<file path="src/rtl/instr_fetch_pkg.sv">
// Shared types and widths for the instruction fetch unit.
package instr_fetch_pkg;

    localparam int unsigned INSTR_W = 32;
    localparam int unsigned ADDR_W  = 64;

    typedef enum logic [1:0] {
        BR_SEQ  = 2'b00,
        BR_REL  = 2'b01,
        BR_REG  = 2'b10,
        BR_RSVD = 2'b11
    } br_sel_e;

    typedef enum logic [1:0] {
        IDLE  = 2'b00,
        FETCH = 2'b01,
        HOLD  = 2'b10,
        ERR   = 2'b11
    } fetch_state_e;

endpackage

</file>
<file path="src/rtl/pc_next_calc.sv">
// Combinational next-PC selection: sequential, PC-relative branch, or register target.
module pc_next_calc
    import instr_fetch_pkg::*;
(
    input  logic [ADDR_W-1:0]  pc_i,
    input  logic [INSTR_W-1:0] instr_i,
    input  logic [1:0]         br_taken_i,
    input  logic               uncond_br_i,
    input  logic [ADDR_W-1:0]  reg_target_i,
    output logic [ADDR_W-1:0]  next_pc_o
);

    logic [ADDR_W-1:0] offset;
    logic              unused_bits;

    assign unused_bits = ^{instr_i[31:26], instr_i[4:0], reg_target_i[1:0]};

    always_comb begin
        offset    = '0;
        next_pc_o = pc_i + ADDR_W'(4);
        // imm26 for B/BL, imm19 for conditional branches; both are word offsets
        if (uncond_br_i) begin
            offset = {{(ADDR_W-26){instr_i[25]}}, instr_i[25:0]};
        end else begin
            offset = {{(ADDR_W-19){instr_i[23]}}, instr_i[23:5]};
        end
        case (br_sel_e'(br_taken_i))
            BR_REL:  next_pc_o = pc_i + (offset << 2);
            BR_REG:  next_pc_o = {reg_target_i[ADDR_W-1:2], 2'b00};
            default: next_pc_o = pc_i + ADDR_W'(4);
        endcase
    end

endmodule

</file>
<file path="src/rtl/instr_fetch.sv">
// Instruction fetch FSM: requests a word, holds it for decode, then steps the PC.
module instr_fetch
    import instr_fetch_pkg::*;
#(
    parameter logic [63:0] RESET_PC     = 64'h0,
    parameter int unsigned IMEM_TIMEOUT = 8
) (
    input  logic               clk,
    input  logic               reset,
    output logic               imemReq,
    output logic [ADDR_W-1:0]  imemAddr,
    input  logic               imemAck,
    input  logic [INSTR_W-1:0] imemRdata,
    output logic [INSTR_W-1:0] instr,
    output logic               instrValid,
    input  logic               instrAccept,
    output logic [ADDR_W-1:0]  pcOut,
    output logic [ADDR_W-1:0]  pcPlus4,
    input  logic [1:0]         brTaken,
    input  logic               uncondBr,
    input  logic [ADDR_W-1:0]  regTarget,
    output logic               fetchErr
);

    localparam int unsigned CNT_W = $clog2(IMEM_TIMEOUT + 1);

    fetch_state_e       state_q, state_d;
    logic [ADDR_W-1:0]  pc_q, pc_d, next_pc;
    logic [INSTR_W-1:0] instr_q, instr_d;
    logic [CNT_W-1:0]   cnt_q, cnt_d;

    pc_next_calc u_pc_next_calc (
        .pc_i         (pc_q),
        .instr_i      (instr_q),
        .br_taken_i   (brTaken),
        .uncond_br_i  (uncondBr),
        .reg_target_i (regTarget),
        .next_pc_o    (next_pc)
    );

    always_ff @(posedge clk) begin
        if (reset) begin
            state_q <= IDLE;
            pc_q    <= RESET_PC;
            instr_q <= '0;
            cnt_q   <= '0;
        end else begin
            state_q <= state_d;
            pc_q    <= pc_d;
            instr_q <= instr_d;
            cnt_q   <= cnt_d;
        end
    end

    always_comb begin
        state_d = state_q;
        pc_d    = pc_q;
        instr_d = instr_q;
        cnt_d   = cnt_q;
        case (state_q)
            IDLE: begin
                state_d = FETCH;
                cnt_d   = '0;
            end
            FETCH: begin
                if (imemAck) begin
                    instr_d = imemRdata;
                    state_d = HOLD;
                    cnt_d   = '0;
                end else begin
                    cnt_d = cnt_q + CNT_W'(1);
                    if (cnt_q == CNT_W'(IMEM_TIMEOUT - 1)) begin
                        state_d = ERR;
                    end
                end
            end
            HOLD: begin
                if (instrAccept) begin
                    pc_d    = next_pc;
                    state_d = FETCH;
                    cnt_d   = '0;
                end
            end
            ERR: begin
                state_d = ERR;
            end
            default: begin
                state_d = IDLE;
            end
        endcase
    end

    // Outputs are decodes of registered state
    assign imemReq    = (state_q == FETCH);
    assign imemAddr   = pc_q;
    assign instr      = instr_q;
    assign instrValid = (state_q == HOLD);
    assign pcOut      = pc_q;
    assign pcPlus4    = pc_q + ADDR_W'(4);
    assign fetchErr   = (state_q == ERR);

endmodule

</file>
<file path="config.mk">
export PLATFORM = asap7
export DESIGN_NAME = instr_fetch
export DESIGN_NICKNAME = d
export VERILOG_FILES = /design/src/rtl/instr_fetch_pkg.sv /design/src/rtl/pc_next_calc.sv /design/src/rtl/instr_fetch.sv
export SDC_FILE = /design/constraint.sdc
export NUM_CORES = 1
export LEC_CHECK = 0
export ABC_AREA = 1
export BUFFER_PORTS_ARGS = -buffer_cell BUFx2_ASAP7_75t_R
export CORE_MARGIN = 0.5
export CORE_UTILIZATION = 30
export CORNER = WC
export DETAILED_ROUTE_END_ITERATION = 8
export REMOVE_ABC_BUFFERS = 1
export SLEW_MARGIN = 20
export SYNTH_ARGS = -nofsm -noshare
export SYNTH_HDL_FRONTEND = slang
export SYNTH_SLANG_ARGS = --single-unit
</file>
<file path="constraint.sdc">
# times in ps, capacitances in fF
create_clock -name clk -period 830 [get_ports clk]
set_input_delay 166 -clock clk [delete_from_list [all_inputs] [get_ports clk]]
set_output_delay 166 -clock clk [all_outputs]
set_load 10 [all_outputs]
</file>
== Word level (Yosys, flattened, before mapping) ==
Cells that the tools add are included.

* Register bits: 102
* Bits of input ports: 103
* Output and inout bits: 227
* Logic and storage cells: 30

* $add $sub $neg: 3
* Equality and inequality tests: 8
* Muxes and demuxes: 9
* Reduce and logical (&&, ||, !) cells: 6

{| class="wikitable"
|+ Operator list
! cell !! number
|-
| $pmux W64 S2 || 1
|-
| $add A64 B3 Y64 const B || 1
|-
| $add A64 B64 Y64 || 1
|-
| $mux W62 || 1
|-
| $pmux W4 S3 || 1
|-
| $mux W4 || 2
|-
| $pmux W2 S4 || 1
|-
| $reduce_and A2 Y1 || 4
|-
| $eq A2 B2 Y1 const B || 3
|-
| $mux W2 || 3
|-
| $add A4 B1 Y4 const B || 1
|-
| $eq A2 B1 Y1 const B || 2
|-
| $eq A4 B3 Y1 const B || 1
|-
| $ne A3 B1 Y1 const B || 1
|-
| $reduce_bool A3 Y1 || 1
|-
| $logic_not A2 Y1 || 1
|-
| $ne A2 B1 Y1 const B || 1
|}

== Depth between registers and ports, before layout ==
Gate-level depths: netlist of run 1.

* Depth in word-level cells: 4
* Depth in mapped cells: 18

== By module ==
From an unflattened synthesis of run 1, not the netlist that was laid out.

* Cells, all modules: 2,407
* Area, all modules: 245.294 µm²

{| class="wikitable"
|+ By module, submodules not included
! module !! times used !! cells an instance !! area each (µm²)
|-
| pc_next_calc || 1 || 1,423 || 137.037
|-
| instr_fetch || 1 || 984 || 108.256
|}

== Worst setup path before layout of run 1 ==
No wires, ideal clock.

* Path kind: reg2out
* Start point: register pc_q[2], in the netlist imemAddr[2]
* End point: output port pcPlus4[52]
* Arrival: 643.2 ps
* Data required time: 664.0 ps
* Slack: 20.8 ps
* Stages on the path, launching flop included: 12
* Buffers on the path: 2
* Path through: DFFHQNx1 BUFx2 NOR2x1 NAND2x1 NOR2x1 AND3x2 AND3x1 AND3x1 BUFx3 AND2x2 AOI21x1 NOR2x1

* Word-level cells in the longest chain between the ends: 1

{| class="wikitable"
|+ Ends and longest elaborated chain
! what !! RTL line !! text
|-
| from (decl) || instr_fetch.sv:28 || <nowiki>logic [ADDR_W-1:0] pc_q, pc_d, next_pc;</nowiki>
|-
| from (signal assigned) || instr_fetch.sv:49 || <nowiki>pc_q <= pc_d;</nowiki>
|-
| $add A64 B3 Y64 || n/a ||
|-
| to (decl) || instr_fetch.sv:18 || <nowiki>output logic [ADDR_W-1:0] pcPlus4,</nowiki>
|}

No other way between the ends.

== Worst setup path in the final report of run 1 ==
* Start point: register pc_q[2], in the netlist imemAddr[2]
* End point: output port pcPlus4[61]

The elaborated chain is that of the path after synthesis.

==> qor.yml, run 1 <==
outcome:
  status: "finished, final reports clean"
sta:
  slew_headroom_pct: 23.0
  final-setup-viol-count: 0
  tightest_slew_ps: 247
  final.period_utilization_pct: 98.1
  hold_slack_ps: 98.4
  hold_violations: 0
  final_max_slew_viol_count: 0
  fmax_mhz: 1230
  finalWorstPathRequiredPeriod_ps: 815
  rsz0062_at_grt: "true"
  clock_skew_ps: 8.38
floorplan:
  rows: 103
  die_area_sq_um: 832
  io_pins: 330
  initial_core_util_pct: 30.1
  fp.dieW_um: 28.9
  coreArea_sq_um: 773
  die_y_um: 28.9
min_path:
  hp-start: "cnt_q[1]"
  hold_end: "cnt_q[1]"
  hold-path-cell-count: 2
  hp-class: "reg2reg"
grt:
  grt_use_m4_pct: 2.47
  busiest_layer: "M2"
  grt.overflow.total: 0
  grtUsagem3_pct: 20.6
  grt_pass1_vias: 17500
  grt_usage_pct: 10.1
  grt_pass1_wl_mm: 10.3
  grt_max_degree: 63
  use_m2_pct: 24.6
clock_network:
  htreeDepth: 3
  clkSlewWorstSetupHoldPaths_ps: 32
  cts-root-buf: "BUFx8"
  cts_sinks: 100
  ctsHoldBuffers: 0
  cts_max_path_buffers: 2
  clock_latency_ps: 90
  cts_buffers: 9
  cts_tree: "done"
setup_path:
  cp_max_fo: 5
  worstPathRequired_ps: 664
  crit_type: "reg2out"
  crit_arrival_ps: 649
  reg2reg_depth: 15
  worst_setup_path_end_kind: "primary output"
  r2r_slack_ps: 118
  cp-start-kind: "flip-flop"
  rr_startpoint: "instr[6]"
  r2r-end: "imemAddr[42]"
finish:
  insertedDiodeCount: 0
  final.fill_count: 4065
  synthToLayoutAreaGrowth_pct: 12.2
  drive_above_1_share_pct: 32.5
  final_util_pct: 33.7
  fin_nets: 2536
run:
  maxCapViolCount: 0
synth:
  synth_cells: 2177
  synth_area_sq_um: 233
  seq_area_frac_synth_pct: 12.5
  synthTopCellsByArea: "AOI21x1 14%, DFFHQNx1 13%, NOR2x1 9.9%"
  yosys.area.top_type: "AOI21x1"
  syn_area_per_cell_sq_um: 0.107
  synth.distinct_cells: 36
  synth_top_area_share_pct: 14.2
  ys_warn_count: 1
  ys_ff_latch: 100
power_and_ir_drop:
  p_leak_nw: 3460
  p_per_area_nw_per_um2: 1610
  peakVddDrop_v: 0.000743
  total_power_mw: 0.420
drt:
  wl_per_cell_um: 2.63
  ant_nets: 0
  first_pass_iters: 4
  drt_iter0_drc: 269
  wl_mm: 7.08
  vias: 19700
  drc: 0
  vias_per_cell: 7.31
placed_design:
  portBuffers: 321
  hpwl_mm: 6.05
  gp_congestion: 0.609
metrics by stage:
| stage | area (sq um) | worst slack (ps) | setup TNS, ps | std cells |
|---|---|---|---|---|
| after floorplan | 219 | -103 | -5591 | 2017 |
| after global placement | 257 | 11.9 | 0 | 2676 |
| after detailed placement | 258 | 8.00 | 0 | 2679 |
| after CTS | 261 | 0.931 | 0 | 2694 |
| after global routing | 261 | -4.44 | -4.44 | 2694 |
| final | 261 | 15.5 | 0 | 2694 |
power by group:
| group | internal [mW] | total [mW] | switching (mW) |
|---|---|---|---|
| Sequential | 0.121 | 0.129 | 0.00769 |
| Clock | 0.0334 | 0.0813 | 0.0479 |
| Combinational | 0.0662 | 0.210 | 0.141 |
| Total | 0.221 | 0.420 | 0.196 |
how the worst max path moves through the flow:
stage	start	to	slack, ps	cells after the start
2_1_floorplan	imemAddr[4]	pcPlus4[52]	-103	9
3_3_place_gp	uncondBr	imemAddr[30]	12	17
3_5_place_dp	uncondBr	imemAddr[30]	8	17
4_1_cts	imemAddr[2]	pcPlus4[32]	0.9	11
5_1_grt	imemAddr[2]	pcPlus4[61]	-4	10
6_report	imemAddr[2]	pcPlus4[61]	15	10
cell families after synthesis:
kind of cell	Yosys count	synth area share, %
other	1	0.0188
DFF	100	12.5
buffers and inverters	447	11.3
xor gates and xnor gates	118	8.13
adders and majority gates	1	0.0877
and+or+nand+nor	748	30.3
AOI/OAI and AO/OA	762	37.7
what timing repair did:
action,in CTS,in global routing
endpoints found under the setup margin,33,9
resized for setup,14,5
setup buffers,0,0
flip-flops by register name, summed over array words and instances (netlist names):
register	count
instr	32
imemAddr	62
state_q	2
cnt_q	4
cells in the final DEF (no fill, tap or decap), drive strengths merged, types with 2 or more instances in the layout:
master / netlist / layout
BUF: 165 / 413
NAND2: 288 / 288
INV: 282 / 286
AOI21: 284 / 284
NOR2: 274 / 274
OAI21: 181 / 181
AO21: 122 / 122
OA21: 120 / 120
XOR2: 118 / 118
DFFHQN: 100 / 100
AND2: 59 / 59
AND3: 58 / 58
AOI221: 37 / 37
NAND3: 30 / 30
OR3: 17 / 17
AO221: 10 / 10
AND4: 8 / 8
OR2: 7 / 7
TIELO: 1 / 6
AO31: 5 / 5
NOR3: 4 / 4
AND5: 3 / 3
OA211: 2 / 2
CKINVDC: 0 / 2
synth_stat cells:
master	instances
AOI21x1	284
INVx1	271
NOR2x1	263
NAND2x1	261
OAI21x1	181
BUFx2	141
AO21x1	122
OA21x2	120
XOR2x2	118
DFFHQNx1	100
AND2x2	58
AND3x1	57
AOI221x1	37
NAND3x1	30
NAND2x2	27
OR3x1	17
NOR2x2	11
AO221x1	10
BUFx6f	10
INVx2	9
AND4x1	8
BUFx3	7
OR2x2	7
AO31x2	5
BUFx4f	4
NOR3x1	4
AND5x1	3
BUFx12f	3
OA211x2	2
AND2x4	1
AND3x2	1
AOI211x1	1
FAx1	1
INVx4	1
INVx8	1
TIELOx1	1
area by class of cell:
type	count	area (sq um)	share of cell area, %
clock buffers	9	1.57	0.603
inverters	282	12.7	4.87
tie cells	6	0.262	0.101
clock inverters	6	1.08	0.413
multi-input cells	1629	178	68.1
flip-flops and latches	100	29.2	11.2
repair buffers	404	30.9	11.8
well taps	258	7.52	2.88
worst max-delay path: stages (launching register included):
cell and delay, ps:
DFFHQNx1 87, NOR2x1 37, NAND2x1 28, NOR2x1 39
AND3x2 67, AND2x2 55, AND3x2 62, AND3x4 54
AND2x2 38, NOR2x1 30, BUFx4f 50
metal layers:
metal | routed length [um] | share of wire, %
M2 | 2930 | 41
M3 | 3420 | 48
M4 | 602 | 8.5
M5 | 122 | 1.7
M6 | 1 | 0.014
M7 | 0 | 0
(Power assumes the default switching activity.)
==> run 2: changes to the inputs <==
- CORE_ASPECT_RATIO: unset -> 0.8
- clock period: 830 -> 960 ps (I/O delays scaled with it)
==> qor.yml, run 2 (synthesis gave the netlist of run 1 again) <==
setup_path:
  cp_max_fo: 5  # unchanged
  worst_setup_path_end_kind: "primary output"
  cp_common_cell: "AND3x1"
  r2r-end: "imemAddr[42]"
  crit_chain: "INVx1 > AND3x1 > AND3x1 > AND2x2 > AND3x1 > AND3x2 > AOI21x1 > NOR2x1 > BUFx2"
  r2r_slack_ps: 224  # +106 ps
  cp-start-kind: "flip-flop"
  max_stage_delay_ps: 111  # +24 ps
  crit_type: "reg2out"
  cp_top_family: "simple AND/OR/NAND/NOR gates"
  crit_arrival_ps: 731  # +82 ps
  crit_buf_inv: 2  # +1
  worstPathRequired_ps: 768  # +104 ps
  cp_slowest_cell: "DFFHQNx1"
  rr_startpoint: "instr[6]"
  reg2reg_depth: 15  # unchanged
sta:
  rsz0062_at_grt: "false"
  finalWorstPathRequiredPeriod_ps: 923
  final_max_slew_viol_count: 0  # unchanged
  slew_headroom_pct: 28.4  # +5.5 points
  tightest_slew_ps: 229  # -17.5 ps
  fmax_mhz: 1080
  hold_violations: 0  # unchanged
  clock_skew_ps: 6.90  # -1.48 ps
  setup_ws_ps: 37.4  # +22.0 ps
  final-setup-viol-count: 0  # unchanged
  final.period_utilization_pct: 96.1
  tns_ps: 0  # unchanged
min_path:
  hold_end: "cnt_q[1]"
  hold-path-cell-count: 2  # unchanged
  hp-class: "reg2reg"
  hp-start: "cnt_q[1]"
drt:
  drt_iter0_drc: 216  # -20%
  wl_mm: 7.13  # +0.81%
  ant_nets: 0  # unchanged
  first_pass_iters: 3  # -1
  vias: 19700  # +0.24%
  wl_per_cell_um: 2.72  # +3.7%
  drc: 0  # unchanged
  vias_per_cell: 7.53  # +3.1%
grt:
  grt_pass1_wl_mm: 10.4  # +1.2%
  grt_pass1_vias: 17600  # +0.38%
  grt_max_degree: 54  # -14%
  grt.overflow.total: 0  # unchanged
  grt_usage_pct: 10.2  # +0.082 points
run:
  maxCapViolCount: 0  # unchanged
power_and_ir_drop:
  p_per_area_nw_per_um2: 1440  # -11%
  p_leak_nw: 3350  # -3.2%
  peakVddDrop_v: 0.000537  # -28%
clock_network:
  htreeDepth: 3  # unchanged
  clkSlewWorstSetupHoldPaths_ps: 30  # -2 ps
  cts-root-buf: "BUFx8"
  clock_latency_ps: 90  # about the same
  cts_sinks: 100  # unchanged
  cts_max_path_buffers: 2  # unchanged
  cts_tree: "done"
  cts_setup_buffers: 0  # unchanged
  cts_buffers: 9  # unchanged
outcome:
  status: "finished, final reports clean"
finish:
  synthToLayoutAreaGrowth_pct: 9.76
  insertedDiodeCount: 0  # unchanged
  final_cell_mix: "342 x BUFx2, 284 x AOI21x1, 267 x INVx1"
  final_cell_count_no_fill: 2620  # -2.7%
  largest_register_ffs: 62  # unchanged
  fin_nets: 2490  # -1.8%
  mostFrequentLayoutCell: "BUFx2"
  drive_above_1_share_pct: 31.0  # -1.5 points
placed_design:
  place_ws_ps: 67.4  # +59.4 ps
  hpwl_mm: 6.04  # -0.22%
  gp_congestion: 0.619  # +1.6%
  portBuffers: 321  # unchanged
  dp.cells: 2606  # -2.7%
floorplan:
  io_pins: 330  # unchanged
  die_y_um: 25.9  # -10%
  fp.dieW_um: 32.1  # +11%
  rows: 92  # -11%
  die_area_sq_um: 833  # about the same
  initial_core_util_pct: 30.2  # +0.082 points
  coreArea_sq_um: 771  # -0.27%
==> run 2: worst reg2reg max path: cells and delay by family (launching register included) <==
kind	cells	stage delay, ps
buf+inv	2	93
flops	1	101
compound gates	5	162
simple gates	7	280
fa+ha+maj	1	79
==> run 2: worst max path at each step <==
| stage | slack, ps | to | cells after the start | startpoint |
|---|---|---|---|---|
| after floorplan | 0.8 | pcPlus4[52] | 9 | imemAddr[4] |
| after global placement | 68 | imemAddr[42] | 16 | uncondBr |
| after detailed placement | 67 | imemAddr[42] | 16 | uncondBr |
| after CTS | 15 | pcPlus4[36] | 9 | imemAddr[16] |
| after global routing | 16 | pcPlus4[26] | 10 | imemAddr[16] |
| final | 37 | pcPlus4[62] | 9 | imemAddr[16] |
==> run 2: per-stage QoR <==
stage	cell area (sq um)	utilization, %	hold slack, ps	total power, mW
after floorplan	219	-	94.3	0.261
after global placement	253	32.8	97.1	0.295
after detailed placement	253	32.8	98.1	0.295
after CTS	255	33.1	98.7	0.370
after global routing	255	33.1	102	0.380
final	255	33.1	97.2	0.368
==> run 2: power by group <==
group | leakage, nW | internal, mW | switching, mW | total (mW)
clock | 48.0 | 0.0383 | 0.0381 | 0.0764
combinational | 3040 | 0.0552 | 0.120 | 0.178
sequential | 262 | 0.105 | 0.00802 | 0.113
==> run 2: repair_timing <==
action,in CTS,in global routing
resized for setup,1,2
setup endpoints to repair,1,3
hold buffers,0,0
==> run 2: routing by layer <==
layer  routed length [um]  global-route usage, %  vias up
M1                      -                      -     7492
M4                    555                   2.18      245
M2                   3140                   26.1    10900
M6                      0                      0        0
M7                      0                      0        -
M3                   3260                   19.4     1050
M5                    176                   1.79        4
==> run 2: layout make-up <==
class | count | area [sq um]
fill | 4059 | 516
clock inverter | 2 | 0.190
clock buffer | 12 | 2.29
sequential | 100 | 29.2
tap | 231 | 6.74
tie | 6 | 0.262
timing repair buffer | 358 | 26.7
inverter | 282 | 12.7
multi-input combinational | 1629 | 177
==> run 3: changes to the inputs <==
- GPL_TIMING_DRIVEN: unset -> 0
- RECOVER_POWER: unset -> 100
==> qor.yml, run 3 (synthesis gave the netlist of run 1 again) <==
outcome:
  status: "finished, final reports clean"
floorplan:
  die_y_um: 25.9  # unchanged
  io_pins: 330  # unchanged
  fp.dieW_um: 32.1  # unchanged
  die_area_sq_um: 833  # unchanged
  coreArea_sq_um: 771  # unchanged
  initial_core_util_pct: 30.2  # unchanged
  rows: 92  # unchanged
drt:
  wl_per_cell_um: 2.67  # -1.8%
  drc: 0  # unchanged
  vias: 19700  # -0.16%
  wl_m4_um: 561  # +1.1%
  m2_length_mm: 3.13  # -0.32%
  drt_iter0_drc: 223  # +3.2%
  vias_per_cell: 7.46  # -0.99%
  wl_m3_mm: 3.21  # -1.6%
  first_pass_iters: 4  # +1
  wl_mm: 7.07  # -0.93%
  ant_nets: 0  # unchanged
finish:
  mostFrequentLayoutCell: "BUFx2"
  final.fill_count: 4086  # +0.67%
  final_cell_mix: "336 x BUFx2, 284 x AOI21x1, 273 x INVx1"
  fin_nets: 2510  # +0.80%
  largest_register_ffs: 62  # unchanged
  synthToLayoutAreaGrowth_pct: 12.1
  final_cell_area_sq_um: 261  # +2.1%
  drive_above_1_share_pct: 31.4  # +0.42 points
  insertedDiodeCount: 0  # unchanged
  final_util_pct: 33.8  # +0.71 points
sta:
  slew_headroom_pct: 4.99  # -23 points
  setup_ws_ps: 14.5  # -23.0 ps
  rsz0062_at_grt: "false"
  tns_ps: 0  # unchanged
  hold_violations: 0  # unchanged
  final-setup-viol-count: 0  # unchanged
  clock_skew_ps: 8.86  # +1.95 ps
  fmax_mhz: 1060  # -2.4%
  final_max_slew_viol_count: 0  # unchanged
  finalWorstPathRequiredPeriod_ps: 946  # +23.0 ps
  final.period_utilization_pct: 98.5  # +2.4 points
  tightest_slew_ps: 304  # +75.0 ps
grt:
  grt.overflow.total: 0  # unchanged
  grt_max_degree: 37  # -31%
  grt_pass1_vias: 17500  # -0.24%
  grt_usage_pct: 10.1  # -0.14 points
  grt_pass1_wl_mm: 10.3  # -0.99%
power_and_ir_drop:
  peakVddDrop_v: 0.000563  # +4.8%
  intPower_mw: 0.196  # -1.3%
  swShare_pct: 45.9  # +0.76 points
  p_per_area_nw_per_um2: 1410  # -1.9%
  p_leak_nw: 3490  # +4.1%
  p_sw_mw: 0.169  # +1.9%
  p_seq_share_pct: 30.7  # about the same
  comb_power_share_pct: 50.1  # +1.6 points
  power.clock.fraction_pct: 19.3  # -1.5 points
clock_network:
  cts_sinks: 100  # unchanged
  cts-root-buf: "BUFx8"
  htreeDepth: 3  # unchanged
  cts_buffers: 9  # unchanged
  clock_latency_ps: 92  # about the same
  clkSlewWorstSetupHoldPaths_ps: 31  # about the same
  cts_tree: "done"
  cts_max_path_buffers: 2  # unchanged
setup_path:
  crit_type: "in2reg"
  crit_arrival_ps: 1011  # +280 ps
  cp-start-kind: "primary input"
  worst_setup_path_end_kind: "flip-flop"
  cp_max_fo: 28  # +23
  max_stage_delay_ps: 58  # -53 ps
  crit_chain: "BUFx6f > BUFx16f > BUFx16f > NAND2x2 > NAND2x2 > BUFx12f > BUFx10 > BUFx10 > BUFx10 > BUFx10 > XOR2x2 > NOR2x1 > NAND2x1 > NOR2x1 > AND2x2 > NAND2x1 > AOI21x1 > NOR2x1 > AOI21x1 > NAND2x1 > AOI21x1"
  cp_common_cell: "BUFx10"
  cp_slowest_cell: "NAND2x2"
  worstPathRequired_ps: 1025  # +257 ps
placed_design:
  hpwl_mm: 6.05  # +0.17%
  place_area_sq_um: 258  # +1.9%
  gp_congestion: 0.609  # -1.5%
  portBuffers: 321  # unchanged
  place_ws_ps: -211  # -279 ps
run:
  maxCapViolCount: 0  # unchanged
min_path:
  hp-class: "reg2reg"
-- run 3: cell types whose count changed in the layout (fill, tap and decap cells not counted), moves of 2 or more --
| cell | before | now |
|---|---|---|
| BUFx10 | 1 | 7 |
| BUFx12f | 0 | 4 |
| BUFx16f | 0 | 5 |
| BUFx2 | 342 | 336 |
| BUFx3 | 8 | 3 |
| BUFx4f | 0 | 15 |
| BUFx5 | 3 | 0 |
| BUFx6f | 5 | 8 |
| INVx1 | 267 | 273 |
| INVx2 | 11 | 5 |
| INVx6 | 1 | 3 |
| NAND2x1 | 261 | 263 |
| NAND2x2 | 27 | 25 |
-- run 3: timing repair --
action | CTS | global route
setup buffers | 2 | 10
hold endpoints to repair | 0 | 0
resized for setup | 12 | 9
gates cloned | 1 | 1
setup endpoints to repair | 37 | 13
pin swaps | 1 | 5
hold buffers | 0 | 0
-- run 3: through the flow --
stage	total power [mW]	hold slack, ps	std cells
4_1_cts	0.371	98.3	2631
3_3_place_gp	0.299	97.6	2569
2_1_floorplan	0.261	94.3	2017
5_1_grt	0.382	104	2642
6_report	0.369	98.0	2642
3_5_place_dp	0.301	97.3	2612
-- run 3: critical path: cells and delay by family --
| kind | cells | cell delay, ps |
|---|---|---|
| buf+inv | 8 | 337 |
| simple gates | 9 | 294 |
| compound gates | 3 | 82 |
| xor+xnor | 1 | 56 |
-- run 3: layout make-up --
type	count	area, sq um	area share (%)
Timing Repair inverter	1	0.117	0.0447
Tap cell	231	6.74	2.58
Timing Repair Buffer	377	31.7	12.2
Sequential cell	100	29.2	11.2
Inverter	282	13.0	5.00
Tie cell	6	0.262	0.101
Clock buffer	11	1.81	0.693
Clock inverter	5	0.700	0.268
Multi-Input combinational cell	1629	177	68.0
-- run 3: final timing paths --
| path | from | endpoint | slack (ps) | cells after the start |
|---|---|---|---|---|
| setup / recovery | uncondBr | imemAddr[60] | 14 | 21 |
| setup reg to reg | instr[25] | imemAddr[60] | 146 | 19 |
| hold / removal | cnt_q[1] | cnt_q[1] | 98 | 2 |
| hold reg to reg | cnt_q[1] | cnt_q[1] | 98 | 2 |
-- run 3: per-layer routing --
layer,vias to the layer above,part of all wire (%),GRT usage (%)
M3,1053,45,19.0
M7,-,0,0
M1,7534,-,-
M5,0,2.3,1.69
M4,231,7.9,2.50
M6,0,0,0
M2,10900,44,25.7
-- run 3: power groups by stage --
stage | clock network (mW) | registers, mW | logic (mW)
after floorplan | 0 | 0.116 | 0.145
after global placement | 0 | 0.117 | 0.182
after detailed placement | 0 | 0.117 | 0.184
after CTS | 0.0729 | 0.113 | 0.185
after global routing | 0.0763 | 0.114 | 0.192
final | 0.0711 | 0.113 | 0.185
